This run uses the IHP SG13G2 PDK with a modified .lib file. The gates' delay, capacitance and power values were changed, so the results differ from those of the original IHP SG13G2. The other PDK files (.lef, .gds, wire RC) are unchanged.

<file path="src/rtl/dsp_add_arbiter.sv">
// Round-robin arbiter sharing one pipelined adder among num_req_p requesters; a tag FIFO routes results back in issue order.
// Optional DSP_ARB_STATS_EN adds saturating per-requester grant counters and a stall counter.
module dsp_add_arbiter #(
    parameter int width_p     = 32,
    parameter int num_req_p   = 4,
    parameter int tag_depth_p = 4
) (
    input  logic                           clk_i,
    input  logic                           reset_ni,
    input  logic [num_req_p-1:0]           req_valid_i,
    output logic [num_req_p-1:0]           req_ready_o,
    input  logic [num_req_p*width_p-1:0]   req_a_i,
    input  logic [num_req_p*width_p-1:0]   req_b_i,
    output logic                           add_valid_o,
    input  logic                           add_ready_i,
    output logic [width_p-1:0]             add_a_o,
    output logic [width_p-1:0]             add_b_o,
    input  logic                           add_valid_i,
    output logic                           add_ready_o,
    input  logic [width_p:0]               add_c_i,
    output logic [num_req_p-1:0]           rsp_valid_o,
    input  logic [num_req_p-1:0]           rsp_ready_i,
    output logic [width_p:0]               rsp_c_o
`ifdef DSP_ARB_STATS_EN
    ,
    output logic [num_req_p*16-1:0]        stat_grant_o,
    output logic [15:0]                    stat_stall_o
`endif
);

    localparam int IdW  = $clog2(num_req_p);
    localparam int PtrW = $clog2(tag_depth_p);

    logic [IdW-1:0]  rr_ptr_q, rr_ptr_d;
    logic [IdW-1:0]  winner;
    logic            found;
    logic            tag_full, tag_empty;
    logic            issue, fire, ret;
    logic [IdW-1:0]  tag_mem_q [tag_depth_p];
    logic [PtrW-1:0] wr_ptr_q, rd_ptr_q;
    logic [PtrW:0]   count_q, count_d;
    logic [IdW-1:0]  head;

    assign tag_full  = (count_q == (PtrW+1)'(tag_depth_p));
    assign tag_empty = (count_q == '0);

    always_comb begin
        logic [IdW-1:0] cand;
        cand   = '0;
        winner = '0;
        found  = 1'b0;
        for (int i = 0; i < num_req_p; i++) begin
            cand = IdW'((int'(rr_ptr_q) + i) % num_req_p);
            if (!found && req_valid_i[cand]) begin
                winner = cand;
                found  = 1'b1;
            end
        end
    end

    // Reset gating keeps the issue side quiet while reset is held, even with requests pending.
    assign issue       = found & ~tag_full & reset_ni;
    assign add_valid_o = issue;
    assign fire        = issue & add_ready_i;
    assign add_a_o     = issue ? req_a_i[winner*width_p +: width_p] : '0;
    assign add_b_o     = issue ? req_b_i[winner*width_p +: width_p] : '0;
    assign rr_ptr_d    = (winner == IdW'(num_req_p - 1)) ? '0 : winner + 1'b1;

    always_comb begin
        req_ready_o = '0;
        if (issue) begin
            req_ready_o[winner] = add_ready_i;
        end
    end

    assign head        = tag_mem_q[rd_ptr_q];
    assign add_ready_o = ~tag_empty & rsp_ready_i[head];
    assign ret         = add_valid_i & add_ready_o;
    assign rsp_c_o     = add_c_i;

    always_comb begin
        rsp_valid_o = '0;
        if (add_valid_i && !tag_empty) begin
            rsp_valid_o[head] = 1'b1;
        end
    end

    assign count_d = count_q + (PtrW+1)'(fire) - (PtrW+1)'(ret);

    always_ff @(posedge clk_i or negedge reset_ni) begin
        if (!reset_ni) begin
            rr_ptr_q <= '0;
            wr_ptr_q <= '0;
            rd_ptr_q <= '0;
            count_q  <= '0;
        end else begin
            count_q <= count_d;
            if (fire) begin
                rr_ptr_q <= rr_ptr_d;
                wr_ptr_q <= wr_ptr_q + 1'b1;
            end
            if (ret) begin
                rd_ptr_q <= rd_ptr_q + 1'b1;
            end
        end
    end

    // Tag storage needs no reset: entries are only read while count_q says they are valid.
    always_ff @(posedge clk_i) begin
        if (fire) begin
            tag_mem_q[wr_ptr_q] <= winner;
        end
    end

`ifdef DSP_ARB_STATS_EN
    logic [15:0] grant_cnt_q [num_req_p];
    logic [15:0] stall_cnt_q;
    logic        stall;

    assign stall = (issue & ~add_ready_i) | ((|req_valid_i) & tag_full);

    always_ff @(posedge clk_i or negedge reset_ni) begin
        if (!reset_ni) begin
            for (int k = 0; k < num_req_p; k++) begin
                grant_cnt_q[k] <= '0;
            end
            stall_cnt_q <= '0;
        end else begin
            for (int k = 0; k < num_req_p; k++) begin
                if (fire && winner == IdW'(k) && grant_cnt_q[k] != 16'hFFFF) begin
                    grant_cnt_q[k] <= grant_cnt_q[k] + 16'd1;
                end
            end
            if (stall && stall_cnt_q != 16'hFFFF) begin
                stall_cnt_q <= stall_cnt_q + 16'd1;
            end
        end
    end

    for (genvar g = 0; g < num_req_p; g++) begin : g_stat
        assign stat_grant_o[g*16 +: 16] = grant_cnt_q[g];
    end
    assign stat_stall_o = stall_cnt_q;
`endif

endmodule

</file>
<file path="config.mk">
export PLATFORM = ihp-sg13g2
export DESIGN_NAME = dsp_add_arbiter
export DESIGN_NICKNAME = d
export VERILOG_FILES = /design/src/rtl/dsp_add_arbiter.sv
export SDC_FILE = /design/constraint.sdc
export NUM_CORES = 1
export LEC_CHECK = 0
export BUFFER_PORTS_ARGS = -buffer_cell sg13g2_buf_2
export CORE_MARGIN = 22
export CORE_UTILIZATION = 35
export DETAILED_ROUTE_END_ITERATION = 10
export GPL_ROUTABILITY_DRIVEN = 1
export GPL_TIMING_DRIVEN = 0
export HOLD_SLACK_MARGIN = 0.06
export LIB_FILES = /design/modified/sg13g2_stdcell_typ_1p20V_25C.lib
export PLACE_DENSITY = 0.89
export SLEW_MARGIN = 10
export SYNTH_ARGS = -nofsm -noshare
export SYNTH_HDL_FRONTEND = slang
export SYNTH_SLANG_ARGS = --single-unit
</file>
<file path="constraint.sdc">
create_clock -name clk_i -period 2.13 [get_ports clk_i]
set_input_delay 0.1065 -clock clk_i [delete_from_list [all_inputs] [get_ports clk_i]]
set_output_delay 0.1065 -clock clk_i [all_outputs]
set_load 0.02 [all_outputs]
</file>
<file path="ihp-sg13g2_excerpts/config.mk">
# Excerpt of ihp-sg13g2/config.mk
# The design's config.mk overrides what is set with ?=.
export DONT_USE_CELLS += \
sg13g2_lgcp_1 \
sg13g2_sighold \
sg13g2_slgcp_1 \
sg13g2_dfrbp_2
export IO_PLACER_V ?= Metal2
export IO_PLACER_H ?= Metal3
export CORE_MARGIN ?= 17.5
export PLACE_DENSITY ?= 0.65
export MIN_ROUTING_LAYER    ?= Metal2
export MAX_ROUTING_LAYER    ?= Metal5
</file>
<file path="ihp-sg13g2_excerpts/tech.lef">
# Excerpt of ihp-sg13g2/lef/sg13g2_tech.lef
LAYER Metal2
  TYPE ROUTING ;
  DIRECTION VERTICAL ;
  PITCH 0.48 ;
  WIDTH 0.20 ;
END Metal2
LAYER Metal3
  TYPE ROUTING ;
  DIRECTION HORIZONTAL ;
  PITCH 0.42 ;
  WIDTH 0.20 ;
END Metal3
LAYER Metal4
  TYPE ROUTING ;
  DIRECTION VERTICAL ;
  PITCH 0.48 ;
  WIDTH 0.20 ;
END Metal4
LAYER Metal5
  TYPE ROUTING ;
  DIRECTION HORIZONTAL ;
  PITCH 0.42 ;
  WIDTH 0.20 ;
END Metal5
# Excerpt of ihp-sg13g2/lef/sg13g2_stdcell.lef
SITE CoreSite
  CLASS CORE ;
  SIZE 0.48 BY 3.78 ;
END CoreSite
</file>
<file path="ihp-sg13g2_excerpts/setRC.tcl">
# Excerpt of ihp-sg13g2/setRC.tcl
# Resistance in kohm and capacitance in pF, per um of wire. Final timing uses extracted values instead.
set_layer_rc -layer Metal2 -resistance 2.53519E-03 -capacitance 1.69121E-04
set_layer_rc -layer Metal3 -resistance 1.54329E-03 -capacitance 1.82832E-04
set_layer_rc -layer Metal4 -resistance 6.31424E-04 -capacitance 1.66454E-04
set_layer_rc -layer Metal5 -resistance 6.84051E-04 -capacitance 8.57431E-05
set_wire_rc -signal -resistance 2.07259E-03 -capacitance 1.73072E-04
set_wire_rc -clock -resistance 2.48603E-03 -capacitance 1.44812E-04
</file>
<file path="ihp-sg13g2_excerpts/modified/cells.lib">
/* modified .lib (not the original values) */
/* An excerpt, not the whole library; the values are the modified ones that the flow read. It holds,
   for a selection of cell families, the type with the most total area after synthesis (run 1). It
   also covers part of the worst setup path after synthesis (run 1). Some of that path's arcs have
   their delay table, with only the index points near the path's slews and loads. Of an arc's
   conditions, only those that set its delay on the path are kept. Further tables are examples, with
   their first few index points only. Other cells, attributes and tables are omitted. */
/* /design/modified/sg13g2_stdcell_typ_1p20V_25C.lib (modified) */
library (sg13g2_stdcell_typ_1p20V_25C) {
  delay_model : table_lookup;
  capacitive_load_unit (1,pf);
  leakage_power_unit : "1pW";
  time_unit : "1ns";
  voltage_unit : "1V";
  nom_voltage : 1.2;
  power_lut_template (POWER_7x7ds1) {
    variable_1 : input_transition_time;
    variable_2 : total_output_net_capacitance;
  }
  lu_table_template (TIMING_DELAY_7x7ds1) {
    variable_1 : input_net_transition;
    variable_2 : total_output_net_capacitance;
  }
  power_lut_template (passive_POWER_7x1ds1) {
    variable_1 : input_transition_time;
  }
  cell (sg13g2_a21oi_1) {
    area : 9.072;
    cell_leakage_power : 115.622;
    pin (Y) {
      direction : "output";
      function : "!((A1*A2)+B1)";
      timing () {
        related_pin : "A1";
        timing_sense : negative_unate;
        timing_type : combinational;
        cell_rise (TIMING_DELAY_7x7ds1) {
          index_1 ("0.0186, 0.0966");
          index_2 ("0.001, 0.0234, 0.039");
          values ( \
            "0.0745872, 0.284138, 0.42729", \
            "0.11551, 0.335748, 0.479574" \
          );
        }
      }
    }
    pin (A1) {
      direction : "input";
      capacitance : 0.00304406;
    }
    pin (A2) {
      direction : "input";
      capacitance : 0.00307998;
    }
    pin (B1) {
      direction : "input";
      capacitance : 0.00290707;
    }
  }
  cell (sg13g2_and2_1) {
    area : 9.072;
    cell_leakage_power : 258.707;
    pin (X) {
      direction : "output";
      function : "(A*B)";
      timing () {
        related_pin : "A";
        timing_sense : positive_unate;
        timing_type : combinational;
        cell_rise (TIMING_DELAY_7x7ds1) {
          index_1 ("0.0186, 0.0966");
          index_2 ("0.001, 0.0234");
          values ( \
            "0.0563529, 0.11482", \
            "0.0837141, 0.143008" \
          );
        }
      }
      internal_power () {
        related_pin : "B";
        rise_power (POWER_7x7ds1) {
          index_1 ("0.0186, 0.0966");
          index_2 ("0.001, 0.0234, 0.039");
          values ( \
            "0.00762843, 0.00802133, 0.00802362", \
            "0.00738776, 0.00773947, 0.00783351" \
          );
        }
      }
    }
    pin (A) {
      direction : "input";
      capacitance : 0.00320363;
    }
    pin (B) {
      direction : "input";
      capacitance : 0.00319551;
    }
  }
  cell (sg13g2_buf_1) {
    area : 7.2576;
    cell_leakage_power : 124.658;
    pin (X) {
      direction : "output";
      function : "A";
      timing () {
        related_pin : "A";
        timing_sense : positive_unate;
        timing_type : combinational;
        cell_rise (TIMING_DELAY_7x7ds1) {
          index_1 ("0.0186, 0.0966");
          index_2 ("0.001, 0.0234, 0.039");
          values ( \
            "0.0437368, 0.101477, 0.139824", \
            "0.0730174, 0.131321, 0.16973" \
          );
        }
      }
    }
    pin (A) {
      direction : "input";
      capacitance : 0.00305558;
    }
  }
  cell (sg13g2_dfrbpq_1) {
    area : 48.9888;
    cell_leakage_power : 990.401;
    pin (Q) {
      direction : "output";
      function : "IQ";
      timing () {
        related_pin : "CLK";
        timing_sense : non_unate;
        timing_type : rising_edge;
        cell_rise (TIMING_DELAY_7x7ds1) {
          index_1 ("0.0186, 0.0966");
          index_2 ("0.001, 0.0234, 0.039");
          values ( \
            "0.236031, 0.33455, 0.399957", \
            "0.292763, 0.39215, 0.457732" \
          );
        }
      }
    }
    pin (CLK) {
      direction : "input";
      capacitance : 0.00282507;
      internal_power () {
        rise_power (passive_POWER_7x1ds1) {
          index_1 ("0.0186, 0.0966, 0.174");
          values ( \
            "0.00872697, 0.0084218, 0.00844265" \
          );
        }
      }
    }
    pin (D) {
      direction : "input";
      capacitance : 0.00144801;
    }
    pin (RESET_B) {
      direction : "input";
      capacitance : 0.00518839;
    }
    ff (IQ,IQN) {
      clear : "RESET_B'";
      clocked_on : "CLK";
      next_state : "D";
    }
  }
  cell (sg13g2_inv_1) {
    area : 5.4432;
    cell_leakage_power : 139.867;
    pin (Y) {
      direction : "output";
      function : "!(A)";
      timing () {
        related_pin : "A";
        timing_sense : negative_unate;
        timing_type : combinational;
        cell_rise (TIMING_DELAY_7x7ds1) {
          index_1 ("0.0186, 0.0966");
          index_2 ("0.001, 0.0234");
          values ( \
            "0.0180969, 0.0747093", \
            "0.0350534, 0.112094" \
          );
        }
      }
    }
    pin (A) {
      direction : "input";
      capacitance : 0.00309685;
    }
  }
  cell (sg13g2_mux2_1) {
    area : 18.144;
    pin (X) {
      direction : "output";
      function : "(!S*A0)+(S*A1)";
      timing () {
        related_pin : "S";
        timing_sense : negative_unate;
        timing_type : combinational;
        when : "(A0 * !A1)";
        cell_rise (TIMING_DELAY_7x7ds1) {
          index_1 ("0.0186, 0.0966");
          index_2 ("0.001, 0.0234, 0.039");
          values ( \
            "0.114406, 0.182956, 0.226202", \
            "0.147374, 0.216027, 0.259287" \
          );
        }
      }
    }
    pin (A0) {
      direction : "input";
      capacitance : 0.00300299;
    }
    pin (A1) {
      direction : "input";
      capacitance : 0.00311538;
    }
    pin (S) {
      direction : "input";
      capacitance : 0.00545433;
    }
  }
  cell (sg13g2_mux4_1) {
    area : 38.1024;
    cell_leakage_power : 1027.59;
    pin (X) {
      direction : "output";
      function : "(A0*(!S0*!S1))+(A1*(S0*!S1))+(A2*(!S0*S1))+(A3*(S0*S1))";
      internal_power () {
        related_pin : "S1";
        rise_power (POWER_7x7ds1) {
          index_1 ("0.0186, 0.0966");
          index_2 ("0.001, 0.0234");
          values ( \
            "0.00855194, 0.00889602", \
            "0.00888935, 0.00930611" \
          );
        }
      }
    }
    pin (A0) {
      direction : "input";
      capacitance : 0.00300499;
    }
    pin (A1) {
      direction : "input";
      capacitance : 0.00298052;
    }
    pin (A2) {
      direction : "input";
      capacitance : 0.00300353;
    }
    pin (A3) {
      direction : "input";
      capacitance : 0.00307023;
    }
    pin (S0) {
      direction : "input";
      capacitance : 0.00890868;
    }
    pin (S1) {
      direction : "input";
      capacitance : 0.00541949;
    }
  }
  cell (sg13g2_nand2_2) {
    area : 10.8864;
    pin (Y) {
      direction : "output";
      function : "!(A*B)";
      timing () {
        related_pin : "B";
        timing_sense : negative_unate;
        timing_type : combinational;
        cell_fall (TIMING_DELAY_7x7ds1) {
          index_1 ("0.0186, 0.0966");
          index_2 ("0.001, 0.0468");
          values ( \
            "0.0352168, 0.139844", \
            "0.0602233, 0.178661" \
          );
        }
      }
    }
    pin (A) {
      direction : "input";
      capacitance : 0.00559162;
    }
    pin (B) {
      direction : "input";
      capacitance : 0.00571313;
    }
  }
  cell (sg13g2_nand2b_1) {
    area : 9.072;
    cell_leakage_power : 236.657;
    pin (Y) {
      direction : "output";
      function : "!(!A_N*B)";
    }
    pin (A_N) {
      direction : "input";
      capacitance : 0.00224218;
    }
    pin (B) {
      direction : "input";
      capacitance : 0.00302537;
    }
  }
  cell (sg13g2_nor2_1) {
    area : 7.2576;
    cell_leakage_power : 126.873;
    pin (Y) {
      direction : "output";
      function : "!(A+B)";
      timing () {
        related_pin : "A";
        timing_sense : negative_unate;
        timing_type : combinational;
        cell_rise (TIMING_DELAY_7x7ds1) {
          index_1 ("0.0186, 0.0966, 0.174");
          index_2 ("0.001, 0.0234, 0.039");
          values ( \
            "0.0415284, 0.171188, 0.260069", \
            "0.0649545, 0.202, 0.29118", \
            "0.0776833, 0.228884, 0.319202" \
          );
        }
      }
    }
    pin (A) {
      direction : "input";
      capacitance : 0.0031319;
    }
    pin (B) {
      direction : "input";
      capacitance : 0.00300663;
    }
  }
  cell (sg13g2_o21ai_1) {
    area : 9.072;
    cell_leakage_power : 220.354;
    pin (Y) {
      direction : "output";
      function : "!((A1+A2)*B1)";
      timing () {
        related_pin : "A1";
        timing_sense : negative_unate;
        timing_type : combinational;
        cell_rise (TIMING_DELAY_7x7ds1) {
          index_1 ("0.0186, 0.0966, 0.174");
          index_2 ("0.001, 0.0234");
          values ( \
            "0.102936, 0.344386", \
            "0.146836, 0.394289", \
            "0.175381, 0.436998" \
          );
        }
      }
    }
    pin (A1) {
      direction : "input";
      capacitance : 0.00384357;
    }
    pin (A2) {
      direction : "input";
      capacitance : 0.00380828;
    }
    pin (B1) {
      direction : "input";
      capacitance : 0.00365898;
    }
  }
  cell (sg13g2_or2_1) {
    area : 9.072;
    cell_leakage_power : 228.641;
    pin (X) {
      direction : "output";
      function : "(A+B)";
      timing () {
        related_pin : "A";
        timing_sense : positive_unate;
        timing_type : combinational;
        cell_rise (TIMING_DELAY_7x7ds1) {
          index_1 ("0.0186, 0.0966, 0.174");
          index_2 ("0.001, 0.0234");
          values ( \
            "0.049039, 0.106437", \
            "0.0813714, 0.139224", \
            "0.102222, 0.160832" \
          );
        }
      }
    }
    pin (A) {
      direction : "input";
      capacitance : 0.00328344;
    }
    pin (B) {
      direction : "input";
      capacitance : 0.00305517;
    }
  }
  cell (sg13g2_tiehi) {
    area : 7.2576;
    cell_leakage_power : 105.68;
    pin (L_HI) {
      direction : "output";
      function : "1";
    }
  }
  cell (sg13g2_xnor2_1) {
    area : 14.5152;
    cell_leakage_power : 223.982;
    pin (Y) {
      direction : "output";
      function : "!(A^B)";
      timing () {
        related_pin : "B";
        timing_sense : positive_unate;
        timing_type : combinational;
        when : "A";
        cell_rise (TIMING_DELAY_7x7ds1) {
          index_1 ("0.0186, 0.0966, 0.174");
          index_2 ("0.001, 0.0234, 0.039");
          values ( \
            "0.0769212, 0.152432, 0.200806", \
            "0.113374, 0.190588, 0.239411", \
            "0.137497, 0.215722, 0.264778" \
          );
        }
      }
    }
    pin (A) {
      direction : "input";
      capacitance : 0.00770185;
    }
    pin (B) {
      direction : "input";
      capacitance : 0.00697098;
    }
  }
}
</file>
The following results are with the modified .lib, not the original.
; Word-level counts from Yosys, hierarchy flattened
; Memory sizes are Yosys's and may differ from the RTL's.
; Index checks and enable logic that the tools add are counted.
[totals]
ramBits = 8
reg_bits = 9
word_cells = 73
mem_count = 1
[classes]
addsub = 8
n_eq_ne = 2
bitwise_logic = 8
reduce_logical = 11
order_cmp = 8
mux = 29
shift = 2
[mem_list]
columns = name, words, word_bits, rd, rd_clocked_by_memory_dff, wr, line_no
row1 = tag_mem_q, 4, 2, 1, 0, 1, 39  ; logic [IdW-1:0] tag_mem_q [tag_depth_p];
[op_table]
columns = op, n
row1 = $shiftx A128 B8 Y32, 2
row2 = $mux W32, 2
row3 = $lt A2 B3 Y1 const B, 6
row4 = $mux W1, 13
row5 = $bmux W1 S2, 5
row6 = $mux W2, 5
row7 = $add A2 B1 Y2 const B, 4
row8 = $mux W4, 2
row9 = $logic_and A1 B1 Y1, 6
row10 = $and A1 B1 Y1, 5
row11 = $add A2 B2 Y2 const B, 2
row12 = $and A4 B4 Y4, 1
row13 = $demux W1 S2, 2
row14 = $ge A2 B1 Y1 const B, 2
row15 = $logic_not A1 Y1, 4
row16 = $add A3 B1 Y3, 1
row17 = $eq A3 B3 Y1 const B, 1
row18 = $logic_not A3 Y1, 1
row19 = $sub A3 B1 Y3, 1
row20 = $eq A2 B2 Y1 const B, 1
row21 = $not A1 Y1, 2

; Longest topological paths before layout
; Gate-level depths: netlist (run 1).
[logic_depth]
depth_word = 18
depth_mapped = 8
mapped_depth_nobuf = 5

; Least setup slack after synthesis (run 1)
; No wires, ideal clock.
[synth_path]
kind = flip-flop to flip-flop
startpoint = reg rd_ptr_q[0]
endpoint = reg count_q[1]
path_slack_ns = 0.650
stages_incl_launch_ff = 6
arrival_ns = 1.285
path_cell_list = dfrbpq_1 -> mux4_1 -> mux4_1 -> nand2_2 -> mux2_1 -> xnor2_1
[synth_between]
elab_chain_cells = 6
[synth_lines]
columns = item, line_no
row1 = start: declaration, 40  ; logic [PtrW-1:0] wr_ptr_q, rd_ptr_q;
row2 = start signal: assignment, 103  ; rd_ptr_q <= rd_ptr_q + 1'b1;
row3 = $mem_v2 Z4 W2, n/a
row4 = $bmux W1 S2, 77  ; assign add_ready_o = ~tag_empty & rsp_ready_i[head];
row5 = $mux W1 (implied by the code), 77
row6 = $and A1 B1 Y1, 77
row7 = $and A1 B1 Y1, 78  ; assign ret = add_valid_i & add_ready_o;
row8 = $sub A3 B1 Y3, 88  ; assign count_d = count_q + (PtrW+1)'(fire) - (PtrW+1)'(ret);
row9 = named net count_d[1], 41  ; logic [PtrW:0] count_q, count_d;
row10 = end signal: assignment, 97  ; count_q <= count_d;
row11 = end: declaration, 41
; The timed path passes the listed nets, and every way through them passes these cells. The select of a mux whose other input is x is not followed.
; A chain may end at the register's enable or synchronous reset.

; Final worst setup path (run 1)
[layout_path]
startpoint = reg rr_ptr_q[0]
endpoint = out add_a_o[13]
[layout_between]
elab_chain_cells = 15
[layout_lines]
columns = item, line_no
row1 = start: declaration, 34  ; logic [IdW-1:0] rr_ptr_q, rr_ptr_d;
row2 = start signal: assignment, 99  ; rr_ptr_q <= rr_ptr_d;
row3 = "parallel branches: the longest is 14 deep, another holds $add A2 B1 Y2", n/a
row4 = $mux W32 *, 65  ; assign add_a_o = issue ? req_a_i[winner*width_p +: width_p] : '0;
row5 = end: declaration, 16  ; output logic [width_p-1:0] add_a_o,
; Mark *: on every way between the ends. The select of a mux whose other input is x is not followed.

; Cells and area after synthesis (run 1), for the excerpt's cell types
[synth_cell_usage]
columns = cell, n, area_um2
row1 = mux4_1, 67, 2552.9
row2 = dfrbpq_1, 17, 832.8
row3 = and2_1, 65, 589.7
row4 = buf_1, 45, 326.6
row5 = mux2_1, 10, 181.4
row6 = xnor2_1, 7, 101.6
row7 = nor2_1, 13, 94.3
row8 = nand2b_1, 5, 45.4
row9 = o21ai_1, 5, 45.4
row10 = inv_1, 7, 38.1
row11 = or2_1, 4, 36.3
row12 = a21oi_1, 2, 18.1
row13 = nand2_2, 1, 10.9
row14 = tiehi, 1, 7.3
row15 = types not in the excerpt (13), 37, 567.9
row16 = all cells, 286, 5448.6

; Slew, load and delay along the worst setup path after synthesis (run 1)
; No wires, ideal clock.
[synth_launch]
kind = flip-flop to flip-flop
launch_clk_at_ns = 0.0000
[synth_arcs]
columns = cell, pins, edge_in_out, input_transition_ns, load_pF, cell_delay_ns
row1 = dfrbpq_1, CLK -> Q, rise -> rise, 0.0000, 0.0319, 0.3564
row2 = mux4_1, S0 -> X, rise -> fall, 0.2071, 0.0163, 0.3196
row3 = mux4_1, S0 -> X, fall -> rise, 0.0803, 0.0147, 0.2522
row4 = nand2_2, B -> Y, rise -> fall, 0.0791, 0.0200, 0.1025
row5 = mux2_1, S -> X, fall -> rise, 0.0893, 0.0070, 0.1627
row6 = xnor2_1, B -> Y, rise -> rise, 0.0465, 0.0014, 0.0914
[synth_path_end]
arrival_ns = 1.2848
required_ns = 1.9349
path_slack_ns = 0.6501

The following results are with the modified .lib, not the original.
==> impl_metrics.yaml, run 1 <==
floorplan:
  tapCellCount: 0
  floorplan.initialDensity_pct: 36.2
  die_x_um: 169
  dieArea_sq_um: 28500
  pin_count: 408
  rows: 32
  core_area_sq_um: 15000
  die_h_um: 169
setup_path:
  slowest_stage: "dfrbpq_1"
  path_max_fanout: 8
  crit_chain: "nand2b_1, a221oi_1, or2_1, buf_4, buf_16, buf_8, buf_16, buf_4, mux4_1, and2_1, buf_2"
  path_class: "flip-flop to output pin"
  crit_path_start_kind: "flip-flop"
  arrival_ns: 1.93
  slowest_delay_ns: 0.32
  crit_required_ns: 2.02
  end_kind: "output pin"
cells_and_area:
  antenna_cells: 0
  final_cell_area_sq_um: 9220
  layout-drive-gt1-share_pct: 57.9
  fin_nets: 999
  syn2layout_area_growth_pct: 69.2
  utilization_pct: 61.3
  final_cell_mix: "buf_2, mux4_1, and2_1"
  layout_commonest_cell: "buf_2"
power_and_ir_drop:
  p_leak_nw: 770
  finalPower_mw: 4.30
  ir_drop_mv: 7.21
  cellPowerDensity_nw_per_um2: 467
timing:
  drv_fanout: 0
  fin_crit_ns: 2.03
  whs_ns: 0.183
  relSlewSlack_pct: 84.4
  worst_pin_slew_ns: 0.391
  fin_ws_ns: 0.0976
  finalMaxSlewViolations: 0
  setup_violations: 0
  skew_ns: 0.00527
  finalHoldViolCount: 0
  finalCritPeriodShare_pct: 95.4
  grt_setup_unrepaired: "no"
  clock.fmax_ghz: 0.492
synthesis:
  ys_ff_latch: 17
  synth-simple-area-share_pct: 18.0
  synth-xor-area-share_pct: 1.86
  yosysWarnings: 1
  synth-compound-area-share_pct: 1.67
  ys_seq_area_share_pct: 15.3
  syn_area_per_cell_sq_um: 19.1
  yosys.area.top_type: "mux4_1"
  synth_cells: 286
  synth_area_sq_um: 5450
  ys_top_cells_by_area: "mux4_1, dfrbpq_1, and2_1"
  synth_comb_area_leader: "multiplexers"
  synth_top_cell_area_share_pct: 46.9
  synth.distinct_cells: 27
  synth_mux_area_share_pct: 50.2
place:
  place.port_buffers: 374
  placed_cell_area_sq_um: 9060
  gp_congestion: 0.677
  dp_hpwl_um: 25800
  pre_cts_slack_ns: -0.420
routing:
  routed_wirelength_um: 28100
  routed-wl-metal4_um: 1020
  route.metal3.wl_um: 11300
  num_vias: 4042
  drc: 0
  ant_nets: 0
  via_per_inst: 5.78
  drtPass1Iterations: 5
  drt-metal2-wl_um: 15700
  wl_per_cell_um: 40.1
  drt_iter0_drc: 256
global_route:
  grt_pass1_vias: 4257
  grt_overflow: 0
  antenna_found_initial: 0
  grt_pass1_wl_um: 37600
  grt_util_all_layers_pct: 12.4
  grt_max_degree: 9
cts:
  cts_tree: "done"
  cts_sinks: 17
  cts_buffers: 5
  h-tree-depth: 2
  path_clk_slew_ns: 0.04
  clockBufferDepth: 2
  cts_root_buf: "buf_4"
  clk_latency_ns: 0.17
outcome:
  outcome: "completed"
hold_path:
  hold_path_class: "input port to asynchronous set/reset pin"
flow_run:
  maxCapViolations: 0
## registers in the layout, summed over array words and instances (netlist names)
register	flops
tag_mem_q	8
count_q	3
rd_ptr_q	2
rr_ptr_q	2
wr_ptr_q	2
## worst paths after layout
kind	startpoint	end	slack, ns	cells past startpoint
max in group asynchronous	reset_ni	rr_ptr_q[0]	1.66	2
min	reset_ni	count_q[1]	0.18	1
min in group clk_i	add_valid_i	count_q[2]	0.30	4
max	rr_ptr_q[0]	add_a_o[13]	0.1	11
max reg2reg	rd_ptr_q[0]	count_q[1]	0.45	5
min reg2reg	tag_mem_q[2][1]	tag_mem_q[2][1]	0.44	1
## synthesized netlist by cell type
master and count:
nor2b_1 4, or2_1 4, inv_1 7, mux4_1 67, nand2b_1 5, o21ai_1 5, or3_1 1, mux2_1 10
buf_2 5, tiehi 1, nor4_1 1, a21oi_1 2, buf_4 1, buf_16 5, xnor2_1 7, a21o_1 1
and3_1 2, nand3_1 5, buf_1 45, nor3_1 6, and2_1 65, a221oi_1 1, nor2_1 13, buf_8 2
dfrbpq_1 17, nand2_2 1, nand2_1 3
## repair_timing
action                                  in CTS  in global routing
hold buffers                                 0                  0
gates resized for setup                     12                  6
setup buffers                                1                  0
pin swaps                                    1                  1
endpoints found under the setup margin      48                 41
## final cells by class
cell class	instances	area (sq um)
Tie cell	8	58.1
Multi-Input combinational cell	203	3910
Clock buffer	8	94.3
Sequential cell	17	835
Buffer	58	660
Timing Repair Buffer	398	3620
Inverter	7	38.1
Fill cell	781	5820
## critical path, delay by kind of cell (launching register included)
family,cells,cell delay (ns)
AO/OA/AOI/OAI,1,0.28
flip-flops,1,0.32
AND/OR/NAND/NOR,3,0.28
multiplexers,1,0.28
buffers and inverters,6,0.58
## per-stage QoR
step | instances | setup TNS [ns]
finish | 699 | 0
global route | 699 | 0
CTS | 699 | 0
detailed placement | 690 | -12.49
global placement | 667 | 0
floorplan | 293 | 0
## metal layers
metal   share of wire (%)  up-vias  GRT usage [%]
Metal1                  -     1941              -
Metal2                 56     1961           33.0
Metal4                3.6        0          0.383
Metal3                 40      140           18.1
Metal5                  0        -              0
## power by group
part / total [mW] / internal, mW / switching, mW
registers: 0.612 / 0.517 / 0.0945
clock network: 0.207 / 0.121 / 0.0860
logic: 3.48 / 2.09 / 1.39
## kinds of logic (layout without fill, tap and decap cells)
logic type / after synthesis / after routing
AND/OR/NAND/NOR: 110 / 110
XOR/XNOR: 7 / 7
multiplexers: 77 / 77
buffers and inverters: 65 / 471
other: 1 / 8
AO/OA/AOI/OAI: 9 / 9
flip-flops: 17 / 17
Power figures use the tool's default switching activity.
==> inputs of run 2 (changes only) <==
--- a/config.mk
+++ b/config.mk
@@ -7,13 +7,13 @@
 export LEC_CHECK = 0
 export BUFFER_PORTS_ARGS = -buffer_cell sg13g2_buf_2
 export CORE_MARGIN = 22
-export CORE_UTILIZATION = 35
+export CORE_UTILIZATION = 37
 export DETAILED_ROUTE_END_ITERATION = 10
 export GPL_ROUTABILITY_DRIVEN = 1
 export GPL_TIMING_DRIVEN = 0
 export HOLD_SLACK_MARGIN = 0.06
 export LIB_FILES = /design/modified/sg13g2_stdcell_typ_1p20V_25C.lib
-export PLACE_DENSITY = 0.89
+export PLACE_DENSITY = 0.93
 export SLEW_MARGIN = 10
 export SYNTH_ARGS = -nofsm -noshare
 export SYNTH_HDL_FRONTEND = slang
The following results are with the modified .lib, not the original.
==> impl_metrics.yaml, run 2 (synthesis results as in run 1) <==
cts:
  cts_tree: "done"
  cts_sinks: 17
  clockBufferDepth: 2
  clk_latency_ns: 0.17
  cts_root_buf: "buf_4"
  path_clk_slew_ns: 0.04
  h-tree-depth: 2
  cts_buffers: 5
timing:
  whs_ns: 0.188
  fin_ws_ns: 0.0653
  relSlewSlack_pct: 84.3
  setup_violations: 0
  drv_fanout: 0
  clock.fmax_ghz: 0.484
  finalHoldViolCount: 0
  worst_pin_slew_ns: 0.393
  finalCritPeriodShare_pct: 96.9
  fin_crit_ns: 2.06
  skew_ns: 0.00220
  finalMaxSlewViolations: 0
setup_path:
  path_max_fanout: 8
  r2r_setup_slack_ns: 0.47
  crit_required_ns: 2.02
  arrival_ns: 1.96
  crit_path_start_kind: "flip-flop"
  end_kind: "output pin"
  path_class: "flip-flop to output pin"
cells_and_area:
  regMostFlops: "tag_mem_q"
  syn2layout_area_growth_pct: 69.2
  top_regs: "tag_mem_q: 8 flops, count_q: 3 flops"
  final_cell_mix: "buf_2, mux4_1, and2_1"
  antenna_cells: 0
  utilization_pct: 65.0
  fin_nets: 999
  layout_commonest_cell: "buf_2"
  largest_register_ffs: 8
  layout-drive-gt1-share_pct: 57.9
routing:
  ant_nets: 0
  drt_iter0_drc: 334
  via_per_inst: 5.91
  drtPass1Iterations: 4
  routed-wl-metal4_um: 1480
  drt-metal2-wl_um: 15600
  routed_wirelength_um: 28700
  num_vias: 4129
  route.metal3.wl_um: 11700
  wl_per_cell_um: 41.1
  drc: 0
global_route:
  grt_pass1_vias: 4269
  antenna_found_initial: 0
  grt_pass1_wl_um: 38300
  grt_overflow: 0
  grt_util_all_layers_pct: 13.4
  grt_max_degree: 9
place:
  dp_hpwl_um: 26400
  gp_congestion: 0.709
  place.port_buffers: 374
  pre_cts_slack_ns: -0.434
floorplan:
  rows: 31
  pin_count: 408
  tapCellCount: 0
  die_x_um: 165
  floorplan.initialDensity_pct: 38.4
  die_h_um: 165
  core_area_sq_um: 14200
  dieArea_sq_um: 27300
hold_path:
  hold_path_class: "input port to asynchronous set/reset pin"
power_and_ir_drop:
  ir_drop_mv: 10.3
  p_leak_nw: 670
  finalPower_mw: 4.31
  cellPowerDensity_nw_per_um2: 467
outcome:
  outcome: "completed"
flow_run:
  maxCapViolations: 0
-- run 2: cell type report --
class                      count  area (sq um)
fill                         706          4960
multi-input combinational    203          3910
timing repair buffer         398          3620
sequential                    17           836
buffer                        58           660
clock buffer                   8          94.3
tie                            8          58.1
inverter                       7          38.1
-- run 2: where the power goes --
part	internal, mW	switching [mW]
Combinational	2.09	1.40
Sequential	0.519	0.0935
Clock	0.120	0.0815
Total	2.73	1.57
-- run 2: what timing repair did --
item / in CTS / in global routing
hold buffers: 0 / 0
endpoints found under the setup margin: 44 / 50
pin swaps: 1 / 1
setup buffers: 0 / 1
gates resized for setup: 12 / 6
-- run 2: stage by stage --
stage,TNS [ns],instance area [sq um],cells
2_1_floorplan,0,5500,293
3_3_place_gp,0,8890,667
3_5_place_dp,-13.40,9060,690
4_1_cts,0,9200,698
5_1_grt,-0.180,9220,699
6_report,0,9220,699
-- run 2: final timing paths --
path	start	end	cells past startpoint
max in group asynchronous	reset_ni	count_q[1]	2
worst max-delay path	rr_ptr_q[0]	add_a_o[19]	11
worst min register to register	tag_mem_q[3][0]	tag_mem_q[3][0]	1
worst max register to register	rd_ptr_q[0]	count_q[1]	5
worst min-delay path	reset_ni	rd_ptr_q[1]	1
min in group clk_i	add_valid_i	rd_ptr_q[1]	4
-- run 2: routing by layer --
metal | global-route usage (%) | vias to the layer above | part of all wire (%)
Metal1 | - | 1940 | -
Metal2 | 35.4 | 1994 | 54
Metal3 | 19.7 | 195 | 41
Metal4 | 0.611 | 0 | 5.2
Metal5 | 0 | - | 0
-- run 2: critical path: stages, from the launching register on --
cell      delay (ns)
dfrbpq_2        0.30
nand2b_1        0.07
a221oi_1        0.32
or2_1           0.14
buf_4           0.11
buf_16          0.07
buf_8           0.11
buf_16          0.08
buf_4           0.14
mux4_1          0.27
and2_1          0.08
buf_2           0.09
